## config.mk

```make
export PLATFORM = ihp-sg13g2
export DESIGN_NAME = ram_writer_bhl
export DESIGN_NICKNAME = d
export VERILOG_FILES = /design/src/rtl/ram_writer_bhl.sv
export SDC_FILE = /design/constraint.sdc
export NUM_CORES = 1
export LEC_CHECK = 0
export ABC_AREA = 1
export BUFFER_PORTS_ARGS = -buffer_cell sg13g2_buf_2
export CORE_ASPECT_RATIO = 0.7
export CORE_MARGIN = 22
export CORE_UTILIZATION = 60
export DETAILED_ROUTE_END_ITERATION = 7
export GPL_TIMING_DRIVEN = 0
export PLACE_DENSITY = 0.81
export RECOVER_POWER = 100
export SYNTH_ARGS = -nofsm -noshare
export SYNTH_HDL_FRONTEND = slang
export SYNTH_SLANG_ARGS = --single-unit
```

## constraint.sdc

```tcl
create_clock -name clk -period 2.1 [get_ports clk]
set_input_delay 0.42 -clock clk [delete_from_list [all_inputs] [get_ports clk]]
set_output_delay 0.42 -clock clk [all_outputs]
set_load 0.05 [all_outputs]
```

## src/rtl/ram_writer_bhl.sv

```systemverilog
// Serial-to-parallel RAM loader: assembles MSB-first bit streams into words and
// fills an 2**ADDR_W-deep register array, with a combinational read port.
module ram_writer_bhl #(
    parameter int DATA_W = 14,
    parameter int ADDR_W = 3
) (
    input  logic              clk,
    input  logic              rst_n,
    input  logic              start,
    input  logic              bit_in,
    input  logic              bit_valid,
    input  logic [ADDR_W-1:0] addr,
    output logic [DATA_W-1:0] dout,
    output logic              busy,
    output logic              done,
    output logic [ADDR_W-1:0] wr_addr
);

    // state | meaning
    // IDLE  | waiting for start
    // SHIFT | accepting serial bits of the current word
    // WRITE | one cycle, stores the assembled word at wr_addr
    // DONE  | one cycle, raises the sticky done flag
    localparam logic [1:0] IDLE  = 2'd0;
    localparam logic [1:0] SHIFT = 2'd1;
    localparam logic [1:0] WRITE = 2'd2;
    localparam logic [1:0] DONE  = 2'd3;

    localparam int DEPTH = 2 ** ADDR_W;
    localparam int CNT_W = (DATA_W > 1) ? $clog2(DATA_W) : 1;
    localparam logic [CNT_W-1:0]  CNT_LAST = CNT_W'(DATA_W - 1);
    localparam logic [ADDR_W-1:0] PTR_LAST = {ADDR_W{1'b1}};

    logic [1:0]        state_q, state_d;
    logic [DATA_W-1:0] shift_q, shift_d;
    logic [CNT_W-1:0]  cnt_q, cnt_d;
    logic [ADDR_W-1:0] ptr_q, ptr_d;
    logic              done_q, done_d;
    logic              we;
    logic [DATA_W-1:0] mem_q [DEPTH];

    always_comb begin
        state_d = state_q;
        shift_d = shift_q;
        cnt_d   = cnt_q;
        ptr_d   = ptr_q;
        done_d  = done_q;
        we      = 1'b0;
        case (state_q)
            IDLE: begin
                if (start) begin
                    state_d = SHIFT;
                    ptr_d   = '0;
                    cnt_d   = '0;
                    done_d  = 1'b0;
                end
            end
            SHIFT: begin
                if (bit_valid) begin
                    shift_d = {shift_q[DATA_W-2:0], bit_in};
                    if (cnt_q == CNT_LAST) begin
                        cnt_d   = '0;
                        state_d = WRITE;
                    end else begin
                        cnt_d = cnt_q + CNT_W'(1);
                    end
                end
            end
            WRITE: begin
                we = 1'b1;
                // Pointer saturates on the last word so wr_addr never wraps mid-load.
                if (ptr_q == PTR_LAST) begin
                    state_d = DONE;
                end else begin
                    ptr_d   = ptr_q + ADDR_W'(1);
                    state_d = SHIFT;
                end
            end
            DONE: begin
                done_d  = 1'b1;
                state_d = IDLE;
            end
            default: state_d = IDLE;
        endcase
    end

    always_ff @(posedge clk) begin
        if (!rst_n) begin
            state_q <= IDLE;
            shift_q <= '0;
            cnt_q   <= '0;
            ptr_q   <= '0;
            done_q  <= 1'b0;
            for (int i = 0; i < DEPTH; i++) begin
                mem_q[i] <= '0;
            end
        end else begin
            state_q <= state_d;
            shift_q <= shift_d;
            cnt_q   <= cnt_d;
            ptr_q   <= ptr_d;
            done_q  <= done_d;
            if (we) begin
                mem_q[ptr_q] <= shift_q;
            end
        end
    end

    assign dout    = mem_q[addr];
    assign busy    = (state_q != IDLE);
    assign done    = done_q;
    assign wr_addr = ptr_q;

endmodule

```

## ihp-sg13g2_excerpts/config.mk

```make
# Some lines of ihp-sg13g2/config.mk
# A value set with ?= is a default, which the design's own settings replace.
export DONT_USE_CELLS += \
sg13g2_lgcp_1 \
sg13g2_sighold \
sg13g2_slgcp_1 \
sg13g2_dfrbp_2
export CORE_MARGIN ?= 17.5
export PLACE_DENSITY ?= 0.65
export MIN_ROUTING_LAYER    ?= Metal2
export MAX_ROUTING_LAYER    ?= Metal5
```

## ihp-sg13g2_excerpts/tech.lef

```lef
# Some lines of ihp-sg13g2/lef/sg13g2_tech.lef
LAYER Metal2
  TYPE ROUTING ;
  DIRECTION VERTICAL ;
  PITCH 0.48 ;
  WIDTH 0.20 ;
END Metal2
LAYER Metal3
  TYPE ROUTING ;
  DIRECTION HORIZONTAL ;
  PITCH 0.42 ;
  WIDTH 0.20 ;
END Metal3
LAYER Metal4
  TYPE ROUTING ;
  DIRECTION VERTICAL ;
  PITCH 0.48 ;
  WIDTH 0.20 ;
END Metal4
LAYER Metal5
  TYPE ROUTING ;
  DIRECTION HORIZONTAL ;
  PITCH 0.42 ;
  WIDTH 0.20 ;
END Metal5
# Some lines of ihp-sg13g2/lef/sg13g2_stdcell.lef
SITE CoreSite
  CLASS CORE ;
  SIZE 0.48 BY 3.78 ;
END CoreSite
```

## ihp-sg13g2_excerpts/setRC.tcl

```tcl
# Some lines of ihp-sg13g2/setRC.tcl
# Resistance in kohm and capacitance in pF, per um of wire. Final timing uses extracted values instead.
set_layer_rc -layer Metal2 -resistance 2.53519E-03 -capacitance 1.69121E-04
set_layer_rc -layer Metal3 -resistance 1.54329E-03 -capacitance 1.82832E-04
set_layer_rc -layer Metal4 -resistance 6.31424E-04 -capacitance 1.66454E-04
set_layer_rc -layer Metal5 -resistance 6.84051E-04 -capacitance 8.57431E-05
set_wire_rc -signal -resistance 2.07259E-03 -capacitance 1.73072E-04
set_wire_rc -clock -resistance 2.48603E-03 -capacitance 1.44812E-04
```

## ihp-sg13g2_excerpts/cells.lib

```liberty
/* Excerpt of the cell library that the flow read, with its values unchanged. Cells: for some kinds
   of gate, the type with the most instances after synthesis. Some cells of the worst setup path
   after synthesis are included. Delay tables are given for some arcs of that path, cut to the rows
   and columns near its slews and loads. The other tables are samples, cut to their first index
   points. Everything else is left out. */
/* ihp-sg13g2/lib/sg13g2_stdcell_typ_1p20V_25C.lib */
library (sg13g2_stdcell_typ_1p20V_25C) {
  delay_model : table_lookup;
  capacitive_load_unit (1,pf);
  leakage_power_unit : "1pW";
  time_unit : "1ns";
  voltage_unit : "1V";
  nom_temperature : 25;
  nom_voltage : 1.2;
  operating_conditions (sg13g2_stdcell_typ_1p20V_25C) {
    process : 1;
    temperature : 25;
    voltage : 1.2;
  }
  power_lut_template (POWER_7x7ds1) {
    variable_1 : input_transition_time;
    variable_2 : total_output_net_capacitance;
  }
  lu_table_template (TIMING_DELAY_7x7ds1) {
    variable_1 : input_net_transition;
    variable_2 : total_output_net_capacitance;
  }
  power_lut_template (passive_POWER_7x1ds1) {
    variable_1 : input_transition_time;
  }
  cell (sg13g2_and2_1) {
    area : 9.072;
    pin (X) {
      direction : "output";
      function : "(A*B)";
      timing () {
        related_pin : "B";
        timing_sense : positive_unate;
        timing_type : combinational;
        cell_rise (TIMING_DELAY_7x7ds1) {
          index_1 ("0.0186, 0.0966, 0.174");
          index_2 ("0.0234, 0.039, 0.0648");
          values ( \
            "0.139707, 0.183297, 0.254913", \
            "0.171414, 0.21506, 0.286705", \
            "0.19369, 0.237393, 0.309169" \
          );
        }
      }
    }
    pin (A) {
      direction : "input";
      capacitance : 0.00254256;
      rise_capacitance : 0.00254437;
      fall_capacitance : 0.00254074;
    }
    pin (B) {
      direction : "input";
      capacitance : 0.00253612;
      rise_capacitance : 0.0025895;
      fall_capacitance : 0.00248274;
    }
  }
  cell (sg13g2_buf_1) {
    area : 7.2576;
    pin (X) {
      direction : "output";
      function : "A";
      timing () {
        related_pin : "A";
        timing_sense : positive_unate;
        timing_type : combinational;
        cell_rise (TIMING_DELAY_7x7ds1) {
          index_1 ("0.0186, 0.0966");
          index_2 ("0.001, 0.0234, 0.039, 0.0648");
          values ( \
            "0.0497009, 0.115315, 0.158891, 0.230819", \
            "0.0829743, 0.149228, 0.192875, 0.26469" \
          );
        }
      }
    }
    pin (A) {
      direction : "input";
      capacitance : 0.00226339;
      rise_capacitance : 0.00229273;
      fall_capacitance : 0.00223405;
    }
  }
  cell (sg13g2_buf_2) {
    area : 9.072;
    pin (X) {
      direction : "output";
      function : "A";
      timing () {
        related_pin : "A";
        timing_sense : positive_unate;
        timing_type : combinational;
        cell_rise (TIMING_DELAY_7x7ds1) {
          index_1 ("0.0186, 0.0966");
          index_2 ("0.001, 0.0468");
          values ( \
            "0.0560683, 0.126202", \
            "0.0935084, 0.164723" \
          );
        }
      }
    }
    pin (A) {
      direction : "input";
      capacitance : 0.00261926;
      rise_capacitance : 0.002663;
      fall_capacitance : 0.00257552;
    }
  }
  cell (sg13g2_dfrbpq_1) {
    area : 48.9888;
    cell_leakage_power : 510.516;
    pin (Q) {
      direction : "output";
      function : "IQ";
    }
    pin (CLK) {
      direction : "input";
      capacitance : 0.00276968;
      rise_capacitance : 0.00296935;
      fall_capacitance : 0.00253673;
      internal_power () {
        rise_power (passive_POWER_7x1ds1) {
          index_1 ("0.0186, 0.0966");
          values ( \
            "0.0110468, 0.0106605" \
          );
        }
      }
    }
    pin (D) {
      direction : "input";
      capacitance : 0.00141962;
      rise_capacitance : 0.00140953;
      fall_capacitance : 0.00142972;
    }
    pin (RESET_B) {
      direction : "input";
      capacitance : 0.00508666;
      rise_capacitance : 0.00509659;
      fall_capacitance : 0.00507838;
    }
    ff (IQ,IQN) {
      clear : "RESET_B'";
      clocked_on : "CLK";
      next_state : "D";
    }
  }
  cell (sg13g2_inv_1) {
    area : 5.4432;
    cell_leakage_power : 63.0032;
    pin (Y) {
      direction : "output";
      function : "!(A)";
      timing () {
        related_pin : "A";
        timing_sense : negative_unate;
        timing_type : combinational;
        cell_rise (TIMING_DELAY_7x7ds1) {
          index_1 ("0.0186, 0.0966");
          index_2 ("0.001, 0.0234");
          values ( \
            "0.0205647, 0.0848969", \
            "0.0398334, 0.127379" \
          );
        }
      }
    }
    pin (A) {
      direction : "input";
      capacitance : 0.00286745;
      rise_capacitance : 0.0029192;
      fall_capacitance : 0.00281571;
    }
  }
  cell (sg13g2_nand3_1) {
    area : 9.072;
    pin (Y) {
      direction : "output";
      function : "!(A*B*C)";
      timing () {
        related_pin : "A";
        timing_sense : negative_unate;
        timing_type : combinational;
        cell_rise (TIMING_DELAY_7x7ds1) {
          index_1 ("0.0186, 0.0966");
          index_2 ("0.001, 0.0234");
          values ( \
            "0.0256186, 0.0893872", \
            "0.0492942, 0.132368" \
          );
        }
      }
    }
    pin (A) {
      direction : "input";
      capacitance : 0.00287977;
      rise_capacitance : 0.00291574;
      fall_capacitance : 0.0028438;
    }
    pin (B) {
      direction : "input";
      capacitance : 0.00300949;
      rise_capacitance : 0.00311491;
      fall_capacitance : 0.00290407;
    }
    pin (C) {
      direction : "input";
      capacitance : 0.00297917;
      rise_capacitance : 0.00310025;
      fall_capacitance : 0.00285809;
    }
  }
  cell (sg13g2_o21ai_1) {
    area : 9.072;
    cell_leakage_power : 126.64;
    pin (Y) {
      direction : "output";
      function : "!((A1+A2)*B1)";
      timing () {
        related_pin : "A1";
        timing_sense : negative_unate;
        timing_type : combinational;
        cell_fall (TIMING_DELAY_7x7ds1) {
          index_1 ("0.0966, 0.174, 0.3294");
          index_2 ("0.001, 0.0234");
          values ( \
            "0.0732122, 0.176555", \
            "0.089886, 0.206298", \
            "0.11147, 0.254549" \
          );
        }
      }
      internal_power () {
        related_pin : "B1";
        rise_power (POWER_7x7ds1) {
          index_1 ("0.0186, 0.0966, 0.174");
          index_2 ("0.001, 0.0234, 0.039");
          values ( \
            "0.00172614, 0.00224959, 0.00224182", \
            "0.00156982, 0.00200902, 0.00204874", \
            "0.00172095, 0.00186158, 0.00200056" \
          );
        }
      }
    }
    pin (A1) {
      direction : "input";
      capacitance : 0.00337155;
      rise_capacitance : 0.00346418;
      fall_capacitance : 0.00327892;
    }
    pin (A2) {
      direction : "input";
      capacitance : 0.0033406;
      rise_capacitance : 0.00352754;
      fall_capacitance : 0.00315366;
    }
    pin (B1) {
      direction : "input";
      capacitance : 0.00320963;
      rise_capacitance : 0.00329962;
      fall_capacitance : 0.00311964;
    }
  }
}
```

* Cells and area after synthesis, for the excerpt's cell types
** Instances and area
- o21ai_1 :: number 187, area 1696.5 um2
- dfrbpq_1 :: number 136, area 6662.5 um2
- inv_1 :: number 95, area 517.1 um2
- nand3_1 :: number 77, area 698.5 um2
- buf_1 :: number 23, area 166.9 um2
- and2_1 :: number 14, area 127.0 um2
- buf_2 :: number 13, area 117.9 um2
- other types (17) :: number 240, area 2351.4 um2
- total :: number 785, area 12337.9 um2

* Slew, load and delay along the worst setup path after synthesis
No wires, ideal clock.
** Start of the path
- Path type :: input -> output
- Input arrival :: 0.4200 ns
** Arcs
- inv_1 :: timing arc A->Y, edge in and out fall->rise, input slew 0.0000 ns, fanout 2, load 0.0050 pF, arc delay 0.0264 ns
- buf_2 :: timing arc A->X, edge in and out rise->rise, input slew 0.0245 ns, fanout 10, load 0.0279 pF, arc delay 0.1002 ns
- buf_1 :: timing arc A->X, edge in and out rise->rise, input slew 0.0675 ns, fanout 10, load 0.0346 pF, arc delay 0.1680 ns
- o21ai_1 :: timing arc A1->Y, edge in and out rise->fall, input slew 0.1492 ns, fanout 1, load 0.0028 pF, arc delay 0.0938 ns
- nand3_1 :: timing arc A->Y, edge in and out fall->rise, input slew 0.0517 ns, fanout 1, load 0.0026 pF, arc delay 0.0408 ns
- and2_1 :: timing arc B->X, edge in and out rise->rise, input slew 0.0457 ns, fanout 1, load 0.0500 pF, arc delay 0.2249 ns
** At the end point
- Data arrival time :: 1.0740 ns
- Required time :: 1.6800 ns
- Path slack :: 0.6060 ns

==> impl_metrics.env <==
export IMPL_run_status="finished, violations left"
export IMPL_failed_checks="fanout limit"
export IMPL_setup_viol_count_final=0
export IMPL_final_cells=1050
export IMPL_vias=6132
export IMPL_firstDrtPassIters=5
export IMPL_track_usage_pct=11.1
export IMPL_timing_final_crit_share_pct=97.1
export IMPL_seq_power_share_pct=49.6
export IMPL_crit_required_ns=1.68
export IMPL_cp_arrival_ns=1.62
export IMPL_numClockSinks=136
export IMPL_critical_path_buf_inv_count=7
export IMPL_dp_hpwl_mm=21.8
export IMPL_fp_row_count=31
export IMPL_multiInputGateArea_um2=4180
export IMPL_gp_routability_congestion=0.463
export IMPL_clockBufferDepth=3
export IMPL_internal_power_mw=5.92
export IMPL_wire_length_of_the_first_global_routing_pass_mm=43.5
export IMPL_reg2reg_to="mem_q[7][10]$_SDFFCE_PN0P_"
export IMPL_critPathCaptureType="primary output"
export IMPL_holdCritPathClass="in2reg"
export IMPL_timing_fmax_mhz=491
export IMPL_clk_transition_reported_paths_ns=0.02
export IMPL_critical_path_peak_fanout=8
export IMPL_floorplan_io_pins=27
export IMPL_route_detailed_drc=0
export IMPL_antenna_found_initial=0
export IMPL_setup_tns_ns=0
export IMPL_rsz0062_at_grt="false"
export IMPL_timing_max_cap_violations=0
export IMPL_root_buffer="sg13g2_buf_8"
export IMPL_layout_drive_gt1_share_pct=10.4
export IMPL_areaGrowthSynthToFinish_pct=23.1
export IMPL_critical_path_cell_count=10
export IMPL_hold_violations=0
export IMPL_skew_ns=0.00820
export IMPL_number_of_gates_resized_after_cts=0
export IMPL_p_comb_share_pct=5.5
export IMPL_power_share_clock_pct=44.9
export IMPL_part_of_the_yosys_area_used_for_sequential_elements_pct=54.0
export IMPL_powerDensity_nw_per_um2=473
export IMPL_grt_remaining_overflow=0
export IMPL_fp_dieH_um=164
export IMPL_power_share_switching_pct=17.5
export IMPL_num_tap_cells=0
export IMPL_max_stage_delay_ns=0.20
export IMPL_crit_path_end="dout[3]"
export IMPL_drtIter0Drc=531
export IMPL_diodes=0
export IMPL_post_synth_instance_area_um2=12300
export IMPL_placed_cells=993
export IMPL_ir_worst_vdd_mv=10.1
export IMPL_postSynthCellCount=785
export IMPL_worstMarginPinSlew_ns=0.239
export IMPL_cp_start_kind="primary input"
export IMPL_setup_reg_to_reg_worst_slack_ns=0.49
export IMPL_design_power_total_mw=7.17
export IMPL_antenna_left=0
export IMPL_avgRoutedWirePerCell_um=26.6
export IMPL_final_period_minus_worst_setup_slack_ns=2.04
export IMPL_path_class="in2out"
export IMPL_holdPathStages=3
export IMPL_critPathTopFamily="buffers and inverters"
export IMPL_report_final_slew_viol_count=0
export IMPL_postSynthAreaPerCell_um2=15.7
export IMPL_htree_levels=5
export IMPL_tritoncts="built"
export IMPL_placement_io_buffers=24
export IMPL_timing_critical_path_from="addr[2]"
export IMPL_r2r_start="state_q[1]$_SDFFE_PN0P_"
export IMPL_routed_via_density=5.84
export IMPL_clk_latency_ns=0.37
export IMPL_cpMaxStageDelayCell="sg13g2_buf_1"
export IMPL_floorplan_die_width_um=215
export IMPL_yosysUniqueCellTypes=24
export IMPL_sequential_cell_area_um2=6660
export IMPL_holdBufCountCts=0
export IMPL_grt_start_max_net_pins=17
export IMPL_initial_core_util_pct=61.6
export IMPL_p_leak_nw=398
export IMPL_design_core_area_um2=20000
export IMPL_ys_seq_elements=136
export IMPL_ys_warnings_count=1
export IMPL_die_area_um2=35300
export IMPL_power_switching_mw=1.25
export IMPL_pins_over_their_fanout_limit=1
export IMPL_critical_path_cell_chain="buf_2 -> inv_1 -> buf_2 -> buf_1 -> buf_1 -> buf_1 -> o21ai_1 -> nand3_1 -> and2_1 -> buf_2"
export IMPL_fin_nets=1052
export IMPL_maxSlewHeadroom_pct=90.5
export IMPL_finalWirelength_mm=27.9
export IMPL_fillers=896
export IMPL_grt_pass1_vias=6281
export IMPL_cts_repair_timing_setup_buffer_count=0
export IMPL_timing_reg2reg_worst_path_depth=8
export IMPL_cts_buffers=49
Yosys cell counts:
cell type,number,area (um2)
sg13g2_nand2_2,20,218
sg13g2_nor2b_1,5,45.4
sg13g2_nand2_1,84,610
sg13g2_o21ai_1,187,1700
sg13g2_and2_1,14,127
sg13g2_buf_2,13,118
sg13g2_buf_1,23,167
sg13g2_buf_4,19,276
sg13g2_inv_1,95,517
sg13g2_a221oi_1,1,14.5
sg13g2_nand3b_1,1,12.7
sg13g2_nor2_2,4,43.5
sg13g2_buf_8,12,283
sg13g2_dfrbpq_1,136,6660
sg13g2_nor2_1,7,50.8
sg13g2_nand2b_1,1,9.07
sg13g2_nor3_2,2,32.7
sg13g2_a21oi_1,74,671
sg13g2_nand3_1,77,699
sg13g2_inv_2,5,36.3
sg13g2_a22oi_1,1,10.8
sg13g2_nor3_1,1,9.07
sg13g2_inv_4,2,21.8
sg13g2_tiehi,1,7.26
worst min-delay path: stages:
cell            delay [ns]
sg13g2_buf_2          0.06
sg13g2_o21ai_1        0.09
sg13g2_a21oi_1        0.03
power by group through the flow:
stage          sequential [mW]  combinational, mW  clock (mW)
6_report                  3.56              0.393        3.22
5_1_grt                   3.56              0.433        3.36
4_1_cts                   3.56              0.392        3.22
3_5_place_dp              3.59              0.389           0
3_3_place_gp              3.59              0.363           0
2_1_floorplan             3.59              0.261           0
how the worst min path moves through the flow:
| stage | from | to | slack (ns) |
|---|---|---|---|
| after global routing | bit_in | shift_q[0]$_SDFFE_PN0P_ | 0.25 |
| after global placement | done$_SDFFE_PN0P_ | done$_SDFFE_PN0P_ | 0.29 |
| after floorplan | mem_q[5][10]$_SDFFCE_PN0P_ | mem_q[5][10]$_SDFFCE_PN0P_ | 0.27 |
| after detailed placement | mem_q[7][10]$_SDFFCE_PN0P_ | mem_q[7][10]$_SDFFCE_PN0P_ | 0.29 |
| final | bit_in | shift_q[0]$_SDFFE_PN0P_ | 0.27 |
| after CTS | bit_in | shift_q[0]$_SDFFE_PN0P_ | 0.25 |
sequential cells by signal (all words and copies together), names as in the netlist:
register and cells:
cnt_q 4, done 1, mem_q 112, shift_q 14, state_q 2, wr_addr 3
routing by layer:
| layer | vias to the layer above | wire, um | global-route usage, % |
|---|---|---|---|
| Metal5 | - | 35 | 0 |
| Metal4 | 6 | 1560 | 0.129 |
| Metal3 | 272 | 13100 | 18.4 |
| Metal2 | 2755 | 13300 | 26.9 |
| Metal1 | 3099 | - | - |
metrics by stage:
| stage | hold slack, ns | setup slack, ns | cell area [um2] | utilization, % |
|---|---|---|---|---|
| floorplan | 0.272 | 0.606 | 13300 | - |
| CTS | 0.252 | 0.0464 | 15400 | 77.1 |
| global route | 0.250 | 0.00117 | 15200 | 75.8 |
| detailed placement | 0.292 | 0.0523 | 13900 | 69.4 |
| finish | 0.267 | 0.0615 | 15200 | 75.8 |
| global placement | 0.288 | 0.322 | 13500 | 67.6 |
layout by cell type (no fill, tap or decap):
master / n
sg13g2_nor3_1: 3
sg13g2_tiehi: 136
sg13g2_nand3b_1: 1
sg13g2_nand3_1: 77
sg13g2_dfrbpq_1: 136
sg13g2_nor2_2: 1
sg13g2_nand2_1: 96
sg13g2_nor2b_1: 5
sg13g2_a22oi_1: 1
sg13g2_nand2b_1: 1
sg13g2_buf_4: 12
sg13g2_inv_4: 1
sg13g2_buf_1: 92
sg13g2_o21ai_1: 187
sg13g2_a21oi_1: 74
sg13g2_inv_2: 2
sg13g2_inv_1: 107
sg13g2_and2_1: 14
sg13g2_buf_16: 16
sg13g2_nand2_2: 8
sg13g2_nor2_1: 10
sg13g2_buf_2: 31
sg13g2_buf_8: 38
sg13g2_a221oi_1: 1
cells by family (layout without fill, tap and decap cells):
kind of cell / after synthesis / after routing / synth area share (%)
buf+inv: 169 / 299 / 11.5
other cells: 1 / 136 / 0.0588
flops: 136 / 136 / 54.0
simple gates: 216 / 216 / 15.0
compound gates: 263 / 263 / 19.4
final cells by class:
type                    instances  area share, %
inverters                     102           3.72
tie cells                     136           6.50
clock buffers                  49           9.91
repair buffers                 73           3.76
clock inverters                 8          0.287
flip-flops and latches        136           43.9
multi-input cells             479           27.5
plain buffers                  67           4.41
No activity file was read; power rests on OpenSTA's default activity.
